[src/rtl/debounce_pulse.sv]
// debounce_pulse
// Conditions a raw active-low push-button into a debounced "pressed" level
// and a one-cycle pulse for each accepted press. When repeat_en is high and
// the button stays held, the block also emits auto-repeat pulses. The pulse
// output drives the enable input of the downstream modulo counter.
module debounce_pulse #(
    parameter int DEBOUNCE_CYCLES = 50000,
    parameter int HOLD_CYCLES     = 25000000,
    parameter int REPEAT_CYCLES   = 5000000
) (
    input  logic clock,
    input  logic reset_n,
    input  logic btn_n,
    input  logic repeat_en,
    output logic level,
    output logic pulse
);

    // One counter is shared by every timed state. It only has to reach the
    // largest limit minus one, and each limit compare clears it, so it
    // cannot wrap.
    localparam int MAX_DH  = (DEBOUNCE_CYCLES > HOLD_CYCLES) ? DEBOUNCE_CYCLES : HOLD_CYCLES;
    localparam int MAX_CYC = (MAX_DH > REPEAT_CYCLES) ? MAX_DH : REPEAT_CYCLES;
    localparam int CW      = $clog2(MAX_CYC);

    localparam logic [CW-1:0] DEB_LAST  = CW'(DEBOUNCE_CYCLES - 1);
    localparam logic [CW-1:0] HOLD_LAST = CW'(HOLD_CYCLES - 1);
    localparam logic [CW-1:0] REP_LAST  = CW'(REPEAT_CYCLES - 1);
    localparam logic [CW-1:0] CNT_ZERO  = {CW{1'b0}};
    localparam logic [CW-1:0] CNT_ONE   = CW'(1);

    localparam logic [2:0] ST_IDLE        = 3'd0;
    localparam logic [2:0] ST_DEB_PRESS   = 3'd1;
    localparam logic [2:0] ST_PRESSED     = 3'd2;
    localparam logic [2:0] ST_REPEAT      = 3'd3;
    localparam logic [2:0] ST_DEB_RELEASE = 3'd4;

    logic          sync1_q, sync1_d;
    logic          sync2_q, sync2_d;
    logic [2:0]    state_q, state_d;
    logic [CW-1:0] cnt_q,   cnt_d;
    logic          level_q, level_d;
    logic          pulse_q, pulse_d;
    logic          btn_s;

    // Pressed is 1 after the synchroniser.
    assign btn_s = ~sync2_q;

    // Two-stage synchroniser on the asynchronous button, with nothing between the stages.
    always_comb begin
        sync1_d = btn_n;
        sync2_d = sync1_q;
    end

    // Next-state logic for the debounce, hold and repeat sequencing.
    always_comb begin
        state_d = state_q;
        cnt_d   = cnt_q;
        level_d = level_q;
        pulse_d = 1'b0;
        case (state_q)
            ST_IDLE: begin
                if (btn_s) begin
                    state_d = ST_DEB_PRESS;
                    cnt_d   = CNT_ZERO;
                end else begin
                    state_d = ST_IDLE;
                    cnt_d   = CNT_ZERO;
                end
            end
            ST_DEB_PRESS: begin
                if (!btn_s) begin
                    // A bounce: give up quietly and wait for the next edge.
                    state_d = ST_IDLE;
                    cnt_d   = CNT_ZERO;
                end else if (cnt_q == DEB_LAST) begin
                    state_d = ST_PRESSED;
                    cnt_d   = CNT_ZERO;
                    level_d = 1'b1;
                    pulse_d = 1'b1;
                end else begin
                    cnt_d = cnt_q + CNT_ONE;
                end
            end
            ST_PRESSED: begin
                if (!btn_s) begin
                    state_d = ST_DEB_RELEASE;
                    cnt_d   = CNT_ZERO;
                end else if (!repeat_en) begin
                    // With repeat disabled, keep the hold timer at zero.
                    cnt_d = CNT_ZERO;
                end else if (cnt_q == HOLD_LAST) begin
                    state_d = ST_REPEAT;
                    cnt_d   = CNT_ZERO;
                    pulse_d = 1'b1;
                end else begin
                    cnt_d = cnt_q + CNT_ONE;
                end
            end
            ST_REPEAT: begin
                if (!btn_s) begin
                    state_d = ST_DEB_RELEASE;
                    cnt_d   = CNT_ZERO;
                end else if (!repeat_en) begin
                    state_d = ST_PRESSED;
                    cnt_d   = CNT_ZERO;
                end else if (cnt_q == REP_LAST) begin
                    cnt_d   = CNT_ZERO;
                    pulse_d = 1'b1;
                end else begin
                    cnt_d = cnt_q + CNT_ONE;
                end
            end
            ST_DEB_RELEASE: begin
                if (btn_s) begin
                    // A release bounce: the button is still held, and the
                    // hold timing starts again from zero.
                    state_d = ST_PRESSED;
                    cnt_d   = CNT_ZERO;
                end else if (cnt_q == DEB_LAST) begin
                    state_d = ST_IDLE;
                    cnt_d   = CNT_ZERO;
                    level_d = 1'b0;
                end else begin
                    cnt_d = cnt_q + CNT_ONE;
                end
            end
            default: begin
                // An unreachable encoding goes back to a known released state.
                state_d = ST_IDLE;
                cnt_d   = CNT_ZERO;
                level_d = 1'b0;
            end
        endcase
    end

    // State, counter, synchroniser and output registers, with asynchronous reset.
    always_ff @(posedge clock or negedge reset_n) begin
        if (!reset_n) begin
            sync1_q <= 1'b1;
            sync2_q <= 1'b1;
            state_q <= ST_IDLE;
            cnt_q   <= CNT_ZERO;
            level_q <= 1'b0;
            pulse_q <= 1'b0;
        end else begin
            sync1_q <= sync1_d;
            sync2_q <= sync2_d;
            state_q <= state_d;
            cnt_q   <= cnt_d;
            level_q <= level_d;
            pulse_q <= pulse_d;
        end
    end

    assign level = level_q;
    assign pulse = pulse_q;

endmodule

[config.mk]
export PLATFORM = ihp-sg13g2
export DESIGN_NAME = debounce_pulse
export DESIGN_NICKNAME = d
export VERILOG_FILES = /design/src/rtl/debounce_pulse.sv
export SDC_FILE = /design/constraint.sdc
export NUM_CORES = 1
export LEC_CHECK = 0
export BUFFER_PORTS_ARGS = -buffer_cell sg13g2_buf_2
export CAP_MARGIN = 15
export CELL_PAD_IN_SITES_DETAIL_PLACEMENT = 0
export CELL_PAD_IN_SITES_GLOBAL_PLACEMENT = 2
export CORE_UTILIZATION = 42
export DETAILED_ROUTE_END_ITERATION = 8
export MAX_ROUTING_LAYER = Metal4
export PLACE_DENSITY_LB_ADDON = 0.05
export RECOVER_POWER = 100
export SLEW_MARGIN = 40
export SYNTH_ARGS = -nofsm -noshare
export SYNTH_HDL_FRONTEND = slang
export SYNTH_SLANG_ARGS = --single-unit
export TNS_END_PERCENT = 30
[constraint.sdc]
create_clock -name clock -period 1.9 [get_ports clock]
set_clock_uncertainty 0.15 [all_clocks]
set_input_delay 0.38 -clock clock [delete_from_list [all_inputs] [get_ports clock]]
set_output_delay 0.38 -clock clock [all_outputs]
set_load 0.02 [all_outputs]
* Word-level counts from Yosys, hierarchy flattened
Cells that the tools add are included.
** Storage, ports and cells
- Input bits :: 4
- Output and inout port bits :: 2
- Word-level logic and storage cells :: 63
- Bits in registers :: 32
** Operators by class
- $add $sub $neg :: 1
- Equal/unequal tests :: 16
- Muxes and demuxes :: 35
- Bitwise gates (word level) :: 1
- Reduce and logical (&&, ||, !) cells :: 4
** Operators by type and width (count)
- 25-bit 2-to-1 mux :: 9
- 25-bit case mux with 4 select lines :: 1
- 3-bit 2-to-1 mux :: 9
- 25-bit by 1-bit adder with 25-bit output (second input constant) :: 1
- 25-bit by 16-bit equality test with 1-bit output (second input constant) :: 1
- 25-bit by 23-bit equality test with 1-bit output (second input constant) :: 1
- 25-bit equality test (second input constant) :: 1
- 3-bit != test (second input constant) :: 5
- 3-bit case mux with 5 select lines :: 1
- 1-bit 2-to-1 mux :: 13
- 5-bit AND reduction :: 2
- 2-bit != test (second input constant) :: 4
- 3-bit by 2-bit equality test with 1-bit output (second input constant) :: 2
- 1-bit case mux with 3 select lines :: 2
- 3-bit by 1-bit equality test with 1-bit output (second input constant) :: 1
- 3-bit equality test (second input constant) :: 1
- 3-bit zero test :: 1
- 3-bit OR reduction :: 1
- 1-bit NOT :: 1

* Depth between registers and ports, before layout
Gate-level depths: netlist (run 1).
- Word-level depth :: 5
- Mapped depth :: 6
- Gate-level depth less buffers :: 5

* Worst setup path before layout (run 1)
Ideal clock, no wire load.
- Path type :: reg2reg
- Start :: register cnt_q[0]
- End :: register cnt_q[15]
- Arrival time :: 1072 ps
- Data required time :: 1628 ps
- Clock period less this slack :: 1344 ps
- Path slack :: 556 ps
- Stages on the path, launching flop included :: 7
- Path through :: dfrbpq_1 -> nand3_1 -> nor4_2 -> buf_8 -> nand4_1 -> xor2_1 -> a21oi_2
** Between the ends
- Word-level cells in the longest chain between the ends :: 5
** Ends and longest elaborated chain
- start: declaration :: RTL line 41 : logic [CW-1:0] cnt_q, cnt_d;
- start signal: assignment :: RTL line 150 : cnt_q <= cnt_d;
- 25-bit by 1-bit adder with 25-bit output, or another cell as far along
- 25-bit 2-to-1 mux, on equally long branches :: RTL line 92, 107
- 25-bit 2-to-1 mux, on equally long branches :: RTL line 89, 104
- 25-bit 2-to-1 mux, on equally long branches :: RTL line 86, 101
- 25-bit case mux with 4 select lines (*) :: RTL line 61 : case (state_q)
- named net cnt_d[15] :: RTL line 41
The timed path passes the listed nets; every way through them passes the cells marked *.
A chain may end at the register's enable or synchronous reset.

* Worst setup path in the final report (run 1)
- Start :: register cnt_q[17]
- End :: register state_q[0]
** Between the ends
- Word-level cells in the longest chain between the ends :: 3
** Ends and longest elaborated chain
- 25-bit by 16-bit equality test with 1-bit output or 25-bit equality test (tied branches) :: RTL line 76, 120, 92
- 3-bit != test (no source line)
- 5-bit AND reduction (no source line) (*)
- end signal: assignment :: RTL line 149 : state_q <= state_d;
- end: declaration :: RTL line 40 : logic [2:0] state_q, state_d;
Every way passes the cells marked *; elsewhere a longest branch is shown, timed or not.

==> metrics.txt, run 1 <==
Critical Path Source cnt_q[17]$_DFF_PN0_; overall power 1390 uW; I/O Buffers 5; CP Capture Type flop; detailed placement HPWL 4.00 mm; Vias/cell about 6.6; via count 1355; clk sinks 32; proportion of layout cells with a drive suffix above 1 7.77%; largest net degree at the start of global routing 9; minimum clock period after layout ~1.6 ns; final setup fails 0; # Taps 0; sum of routed wire segments on Metal2 2.91 mm; Metal4 WL 59 um; Worst Max-Slew Pin Slew between 0.3 and 0.4 ns; Worst EP required 1.85 ns; post-layout util 46.4%; first-pass GRT wire length around 8.5 mm; Die Span Y 121 um; max-fanout violation count 0; r2r startpoint cnt_q[17]$_DFF_PN0_; internal reg-to-reg setup slack ~0.27 ns; cts repair resizes 0; synth warn 1; initial antenna violation count 0; Pins Over Slew Limit 0; crit path DAT 1.58 ns; hold slack about 0.040 ns; worst-path maximum fanout 8; Layout fillers around 440; clock root buffer buf_4; drt initial violations 98; type of the worst setup path flop to flop; Final Hold Fails 0; Worst R2R Path Depth 5; clock buffer count from CTS 9; Post-Synthesis Mean Instance Area 16.8 sq um; Synth cell types 30; Die Area 14700 sq um; fin crit share 85.7%; Startpoint Class flop; RSZ-0062 raised after global routing no; Remaining Overflow, GRT 0; relative slew slack around 87%; vias in the first global route 1351; Seq/Total Area, Yosys 50.0%; Total GRT Usage 7.74%; area of the core 7150 sq um; Main synth FF type dfrbpq_1; # DRC 0; Pwr Density 420 nW/um^2; setup TNS 0 ns; worst hold path type flop to flop; Antenna Cells 0; # IOs 6; final WL around 5.3 mm; hold-fix buffers at CTS 0; Initial Util 43.9%; status complete, no violations; Setup crit end state_q[0]$_DFFE_PN0P_; synthesized flop and latch total 32; post-CTS setup buffer count 0; DR WL Metal3 approximately 2.4 mm; Area Overhead vs Synth 5.85%; Worst-path clk slew 0.04 ns; number of detailed-route iterations in the first pass 4; clock tree from TritonCTS done; gpl congestion 0.555; antenna-violating nets left 0; Clk Latency, worst-skew pair 0.23 ns; Mapped Nets 191; post-synthesis cell count 187; max_cap viols 0; clk buf depth 2; H-tree levels 3; Post-Syn Area ~3100 sq um; fmax 0.614 GHz; r2r endpoint state_q[0]$_DFFE_PN0P_; per-cell routed wire length 25.9 um; num rows 22; LEAKAGE around 0.25 uW; NumNets Final 212; Die W 121 um; Max IR drop VDD 0.00276 V
==> final cells by class <==
| class | instances | area, sq um | area share [%] |
|---|---|---|---|
| clock buffer | 9 | 131 | 3.94 |
| inverter | 7 | 38.1 | 1.15 |
| timing repair buffer | 13 | 98.0 | 2.95 |
| multi-input combinational | 145 | 1480 | 44.7 |
| sequential | 32 | 1570 | 47.3 |
==> worst max-delay path, cell delays in order (launching register included) <==
cell	delay, ns
dfrbpq_1	0.23
nor4_1	0.28
nand4_1	0.23
nor4_2	0.28
nand2b_2	0.23
a221oi_1	0.10
==> layout by cell type (no fill, tap or decap), drive strengths merged, types with 4 or more instances in the layout <==
master	instances
dfrbpq	32
a21oi	13
nand4	19
nand2	14
nor2b	7
and2	5
nand3	9
xnor2	6
nor4	4
inv	7
buf	22
xor2	17
nor2	30
==> stage by stage <==
stage,std cells,setup WS (ns),instance area (sq um)
6_report,206,0.272,3320
5_1_grt,206,0.132,3320
4_1_cts,206,0.265,3330
3_5_place_dp,197,0.284,3200
3_3_place_gp,197,0.247,3200
2_1_floorplan,187,0.556,3130
==> worst min path at each step <==
stage	startpoint	to	cells after the start
6_report	sync1_q$_DFF_PN1_	sync2_q$_DFF_PN1_	0
5_1_grt	sync1_q$_DFF_PN1_	sync2_q$_DFF_PN1_	0
4_1_cts	sync1_q$_DFF_PN1_	sync2_q$_DFF_PN1_	0
3_5_place_dp	sync1_q$_DFF_PN1_	sync2_q$_DFF_PN1_	0
3_3_place_gp	sync1_q$_DFF_PN1_	sync2_q$_DFF_PN1_	0
2_1_floorplan	sync1_q$_DFF_PN1_	sync2_q$_DFF_PN1_	0
==> synth_stat cells (5+ instances only) <==
library cell	count	area share (%)
and2_1	5	1.4
nand4_1	19	6.6
inv_1	7	1.2
xor2_1	17	7.9
nor2_1	30	6.9
xnor2_1	6	2.8
a21oi_1	11	3.2
dfrbpq_1	32	50
nand2_1	14	3.2
nor2b_1	7	2.0
nand3_1	9	2.6
==> state kept, by name, summed over array words and instances (netlist names) <==
| name | cells |
|---|---|
| cnt_q | 25 |
| level | 1 |
| pulse | 1 |
| state_q | 3 |
| sync1_q | 1 |
| sync2_q | 1 |
==> kinds of logic after synthesis <==
kind of cell	Yosys count	synth area share, %
flops	32	50.0
simple gates	104	31.0
compound gates	18	5.85
xor+xnor	23	10.7
buf+inv	10	2.49
==> where the power goes <==
| group | total (uW) | switching (uW) | internal [uW] |
|---|---|---|---|
| sequential | 958 | 19.1 | 939 |
| clock | 329 | 156 | 173 |
| combinational | 107 | 75.4 | 32.1 |
==> per-layer routing <==
layer   part of all wire [%]  track usage (%)
Metal5                     0                -
Metal2                    55             14.8
Metal3                    44             8.26
Metal4                   1.1                0
Note: power is estimated with default switching activity, not from simulation.
==> run 2: changes to the inputs <==
--- a/config.mk
+++ b/config.mk
@@ -9,11 +9,13 @@
 export CAP_MARGIN = 15
 export CELL_PAD_IN_SITES_DETAIL_PLACEMENT = 0
 export CELL_PAD_IN_SITES_GLOBAL_PLACEMENT = 2
+export CORE_ASPECT_RATIO = 0.7
 export CORE_UTILIZATION = 42
 export DETAILED_ROUTE_END_ITERATION = 8
 export MAX_ROUTING_LAYER = Metal4
 export PLACE_DENSITY_LB_ADDON = 0.05
 export RECOVER_POWER = 100
+export SKIP_LAST_GASP = 1
 export SLEW_MARGIN = 40
 export SYNTH_ARGS = -nofsm -noshare
 export SYNTH_HDL_FRONTEND = slang
==> run 2 against run 1 <==
Compared with the run above: sequential share of layout area fell by 0.078 points; utilization increased by 1.1 points; final cell count unchanged; sequential power hardly changed; count of clock-buffer cells in the layout stayed put; largest power group unchanged.
==> metrics.txt, run 2 (synthesis gave the netlist of run 1 again) <==
DR WL Metal3 2.76 mm (+17%); CP Capture Type flop; register area 1570 sq um (unchanged); fin crit share 87.0% (+1.3 points); max_cap viols 0 (unchanged); area of the core 6990 sq um (-2.2%); relative slew slack 86.1% (-0.70 points); clock root buffer buf_4; post-CTS setup buffer count 0 (unchanged); Antenna Cells 0 (unchanged); WHS Path Cells 0 (unchanged); Area Overhead vs Synth 6.02%; hold_sp sync1_q$_DFF_PN1_; Die Span Y 107 um (-12%); Clk Latency, worst-skew pair 0.22 ns (about the same); per-cell routed wire length 26.5 um (+2.3%); type of the worst setup path flop to flop; placed cell area 3200 sq um (+0.11%); drt initial violations 75 (-23%); Max IR drop VDD 0.00232 V (-16%); Pwr Density 421 nW/um^2 (+0.16%); LEAKAGE 0.240 uW (-2.7%); clk buf depth 2 (unchanged); # Taps 0 (unchanged); clock buffer count from CTS 9 (unchanged); initial antenna violation count 0 (unchanged); first-pass GRT wire length 9.24 mm (+8.9%); via count 1407 (+3.8%); Reg with most FFs cnt_q; clock tree from TritonCTS done; NumNets Final 212 (unchanged); Worst-path clk slew 0.04 ns (about the same); Layout fillers 415 (-5.0%); internal reg-to-reg setup slack 0.25 ns (-0.02 ns); Die Area 14800 sq um (+0.65%); Final Hold Fails 0 (unchanged); Pins Over Slew Limit 0 (unchanged); hold-fix buffers at CTS 0 (unchanged); r2r endpoint state_q[0]$_DFFE_PN0P_; Largest register FFs 25 (unchanged); final setup fails 0 (unchanged); Remaining Overflow, GRT 0 (unchanged); sum of routed wire segments on Metal2 2.64 mm (-9.2%); WHS Endpoint sync2_q$_DFF_PN1_; clk sinks 32 (unchanged); Startpoint Class flop; final worst slack 0.248 ns (-0.0244 ns); Largest regs cnt_q: 25 flops, state_q: 3 flops; Highest Signal Layer Metal4; gpl congestion 0.550 (-0.99%); fmax 0.605 GHz (-1.5%); proportion of layout cells with a drive suffix above 1 8.25% (+0.49 points); Place WS 0.280 ns (-0.00442 ns); detailed placement HPWL 4.13 mm (+3.2%); max-fanout violation count 0 (unchanged); cts repair resizes 0 (unchanged); most frequent cells in the layout 32 x dfrbpq_1, 30 x nor2_1, 19 x nand4_1, 17 x xor2_1, 14 x nand2_1; Multi-input gate area 1490 sq um (+0.37%); largest net degree at the start of global routing 9 (unchanged); commonest non-fill, non-tap cell in the layout dfrbpq_1; RSZ-0062 raised after global routing no; Metal4 WL 60 um (+1.7%); crit path DAT 1.59 ns (about the same); I/O Buffers 5 (unchanged); Worst R2R Path Depth 5 (unchanged); final instance area 3320 sq um (+0.16%); worst hold path type flop to flop; r2r startpoint cnt_q[17]$_DFF_PN0_; worst-path maximum fanout 8 (unchanged); vias in the first global route 1468 (+8.7%); number of detailed-route iterations in the first pass 4 (unchanged); H-tree levels 3 (unchanged); Total GRT Usage 8.18% (+0.44 points); Initial Util 44.8% (+0.98 points); Worst Max-Slew Pin Slew 0.348 ns (+0.0174 ns); antenna-violating nets left 0 (unchanged); status complete, no violations; final WL 5.46 mm (+2.3%); minimum clock period after layout 1.65 ns (+0.0244 ns); num rows 18 (-18%); Die W 138 um (+14%); # IOs 6 (unchanged); setup TNS 0 ns (unchanged); Worst EP required 1.83 ns (-0.02 ns); Vias/cell 6.83 (+3.8%); # DRC 0 (unchanged)
## run 2: through the flow
stage,power (uW),std cells,util (%),hold slack [ns]
2_1_floorplan,1030,187,-,0.0336
3_3_place_gp,1080,197,45.8,0.0348
3_5_place_dp,1080,197,45.8,0.0359
4_1_cts,1410,206,47.7,0.0456
5_1_grt,1450,206,47.5,0.0533
6_report,1400,206,47.5,0.0454
## run 2: layout make-up
cell class / instances / area share (%)
sequential: 32 / 47.2
multi-input combinational: 145 / 44.8
clock buffer: 9 / 3.93
inverter: 7 / 1.15
timing repair buffer: 13 / 2.95
## run 2: worst max path at each step
stage | start | endpoint | slack (ns) | cells after the start
floorplan | cnt_q[0]$_DFF_PN0_ | cnt_q[15]$_DFF_PN0_ | 0.56 | 6
global placement | cnt_q[17]$_DFF_PN0_ | state_q[0]$_DFFE_PN0P_ | 0.26 | 5
detailed placement | cnt_q[17]$_DFF_PN0_ | state_q[0]$_DFFE_PN0P_ | 0.28 | 5
CTS | cnt_q[17]$_DFF_PN0_ | state_q[0]$_DFFE_PN0P_ | 0.26 | 5
global route | cnt_q[17]$_DFF_PN0_ | state_q[0]$_DFFE_PN0P_ | 0.12 | 5
finish | cnt_q[17]$_DFF_PN0_ | state_q[0]$_DFFE_PN0P_ | 0.25 | 5
## run 2: worst max-delay path: stages (launching register included)
cell      delay [ns]
dfrbpq_1        0.24
nor4_1          0.32
nand4_1         0.24
nor4_2          0.25
nand2b_2        0.22
a221oi_1        0.11
## run 2: power breakdown
group | total (uW) | internal (uW) | switching [uW]
clock | 332 | 173 | 159
sequential | 959 | 939 | 20.8
combinational | 107 | 32.6 | 74.8
total | 1400 | 1140 | 254
## run 2: metal layers
metal / global-route usage, % / vias to the layer above
Metal2: 13.6 / 670
Metal4: 0 / 0
Metal3: 10.1 / 19
Metal1: - / 718
Metal5: - / -
==> run 3: changes to the inputs <==
--- a/config.mk
+++ b/config.mk
@@ -13,7 +13,7 @@
 export CORE_UTILIZATION = 42
 export DETAILED_ROUTE_END_ITERATION = 8
 export MAX_ROUTING_LAYER = Metal4
-export PLACE_DENSITY_LB_ADDON = 0.05
+export PLACE_DENSITY_LB_ADDON = 0.15
 export RECOVER_POWER = 100
 export SKIP_LAST_GASP = 1
 export SLEW_MARGIN = 40
==> run 3 against run 2 <==
Compared with the run above: hold slack lost 0.00066 ns; clock power decreased by 2%; count of clock-buffer cells in the layout unchanged.
==> metrics.txt, run 3 (synthesis gave the netlist of run 1 again) <==
status complete, no violations; Vias/cell 6.71 (-1.7%); post-CTS setup buffer count 0 (unchanged); initial antenna violation count 0 (unchanged); Die Span Y 107 um (unchanged); vias in the first global route 1468 (unchanged); Final Hold Fails 0 (unchanged); number of detailed-route iterations in the first pass 4 (unchanged); clk sinks 32 (unchanged); drt initial violations 106 (+41%); commonest non-fill, non-tap cell in the layout dfrbpq_1; LEAKAGE 0.240 uW (-0.14%); Clk Latency, worst-skew pair 0.22 ns (about the same); final worst slack 0.196 ns (-0.0511 ns); # Taps 0 (unchanged); CP Capture Type flop; Worst Max-Slew Pin Slew 0.347 ns (-0.000635 ns); NumNets Final 212 (unchanged); worst hold path type flop to flop; max-fanout violation count 0 (unchanged); first-pass GRT wire length 9.24 mm (unchanged); Place WS 0.240 ns (-0.0400 ns); Die Area 14800 sq um (unchanged); Reg with most FFs cnt_q; overall power 1390 uW (-0.35%); most frequent cells in the layout 32 x dfrbpq_1, 30 x nor2_1, 19 x nand4_1, 17 x xor2_1, 14 x nand2_1; setup TNS 0 ns (unchanged); hold-fix buffers at CTS 0 (unchanged); clock buffer count from CTS 9 (unchanged); relative slew slack 86.2% (about the same); Largest register FFs 25 (unchanged); I/O Buffers 5 (unchanged); gpl congestion 0.550 (about the same); RSZ-0062 raised after global routing no; worst-path maximum fanout 8 (unchanged); crit path DAT 1.65 ns (+0.06 ns); # DRC 0 (unchanged); minimum clock period after layout 1.70 ns (+0.0511 ns); max_cap viols 0 (unchanged); Die W 138 um (unchanged); cts repair resizes 0 (unchanged); proportion of layout cells with a drive suffix above 1 6.80% (-1.5 points); num rows 18 (unchanged); type of the worst setup path flop to flop; detailed placement HPWL 4.05 mm (-1.8%); sum of routed wire segments on Metal2 2.66 mm (+0.57%); clock tree from TritonCTS done; antenna-violating nets left 0 (unchanged); clk buf depth 2 (unchanged); Worst-path clk slew 0.04 ns (about the same); fin crit share 89.7% (+2.7 points); Antenna Cells 0 (unchanged); H-tree levels 3 (unchanged); Area Overhead vs Synth 5.33%; Worst EP required 1.85 ns (+0.02 ns); Metal4 WL 99 um (+65%); fmax 0.587 GHz (-3.0%); Pins Over Slew Limit 0 (unchanged); post-layout util 47.2% (-0.31 points); largest net degree at the start of global routing 9 (unchanged); Initial Util 44.8% (unchanged); Startpoint Class flop; DR WL Metal3 2.70 mm (-2.0%); Largest regs cnt_q: 25 flops, state_q: 3 flops; clock root buffer buf_4; area of the core 6990 sq um (unchanged); final WL 5.46 mm (about the same); Remaining Overflow, GRT 0 (unchanged); # IOs 6 (unchanged); Max IR drop VDD 0.00250 V (+7.6%); per-cell routed wire length 26.5 um (about the same); Pwr Density 422 nW/um^2 (+0.31%); final setup fails 0 (unchanged); Total GRT Usage 8.26% (+0.078 points); via count 1383 (-1.7%)
## run 3: layer usage
layer	track usage (%)	share of wire, %	vias to the layer above
Metal1	-	-	725
Metal2	14.1	49	635
Metal3	9.88	49	23
Metal4	0.134	1.8	0
Metal5	-	0	-
## run 3: path summary, 6_finish.rpt
check                      slack [ns]                   to                from  cells after the start
max                              0.20  cnt_q[15]$_DFF_PN0_  cnt_q[0]$_DFF_PN0_                      6
min                              0.04    sync2_q$_DFF_PN1_   sync1_q$_DFF_PN1_                      0
max reg2reg                      0.20  cnt_q[15]$_DFF_PN0_  cnt_q[0]$_DFF_PN0_                      6
min reg2reg                      0.04    sync2_q$_DFF_PN1_   sync1_q$_DFF_PN1_                      0
max in group asynchronous        0.82   cnt_q[2]$_DFF_PN0_             reset_n                      3
min in group asynchronous        0.22  cnt_q[21]$_DFF_PN0_             reset_n                      1
## run 3: area by class of cell
class	count	area, sq um
fillers	416	3690
clock buffers	9	131
repair buffers	13	98.0
multi-input cells	145	1470
inverters	7	38.1
flip-flops and latches	32	1570
## run 3: metrics by stage
step | area (sq um) | cells | hold WS [ns]
after global placement | 3200 | 197 | 0.0347
after global routing | 3300 | 206 | 0.0473
after detailed placement | 3200 | 197 | 0.0368
after floorplan | 3130 | 187 | 0.0336
after CTS | 3330 | 206 | 0.0463
final | 3300 | 206 | 0.0448
## run 3: power by group
part | switching, uW | internal [uW]
combinational | 78.9 | 31.8
sequential | 17.5 | 939
clock | 154 | 173
## run 3: worst max-delay path, stage by stage (launching register included)
cell      delay [ns]
dfrbpq_1        0.23
nand3_1         0.24
nor4_2          0.36
buf_1           0.23
nand4_1         0.17
xor2_1          0.14
a21oi_2         0.06
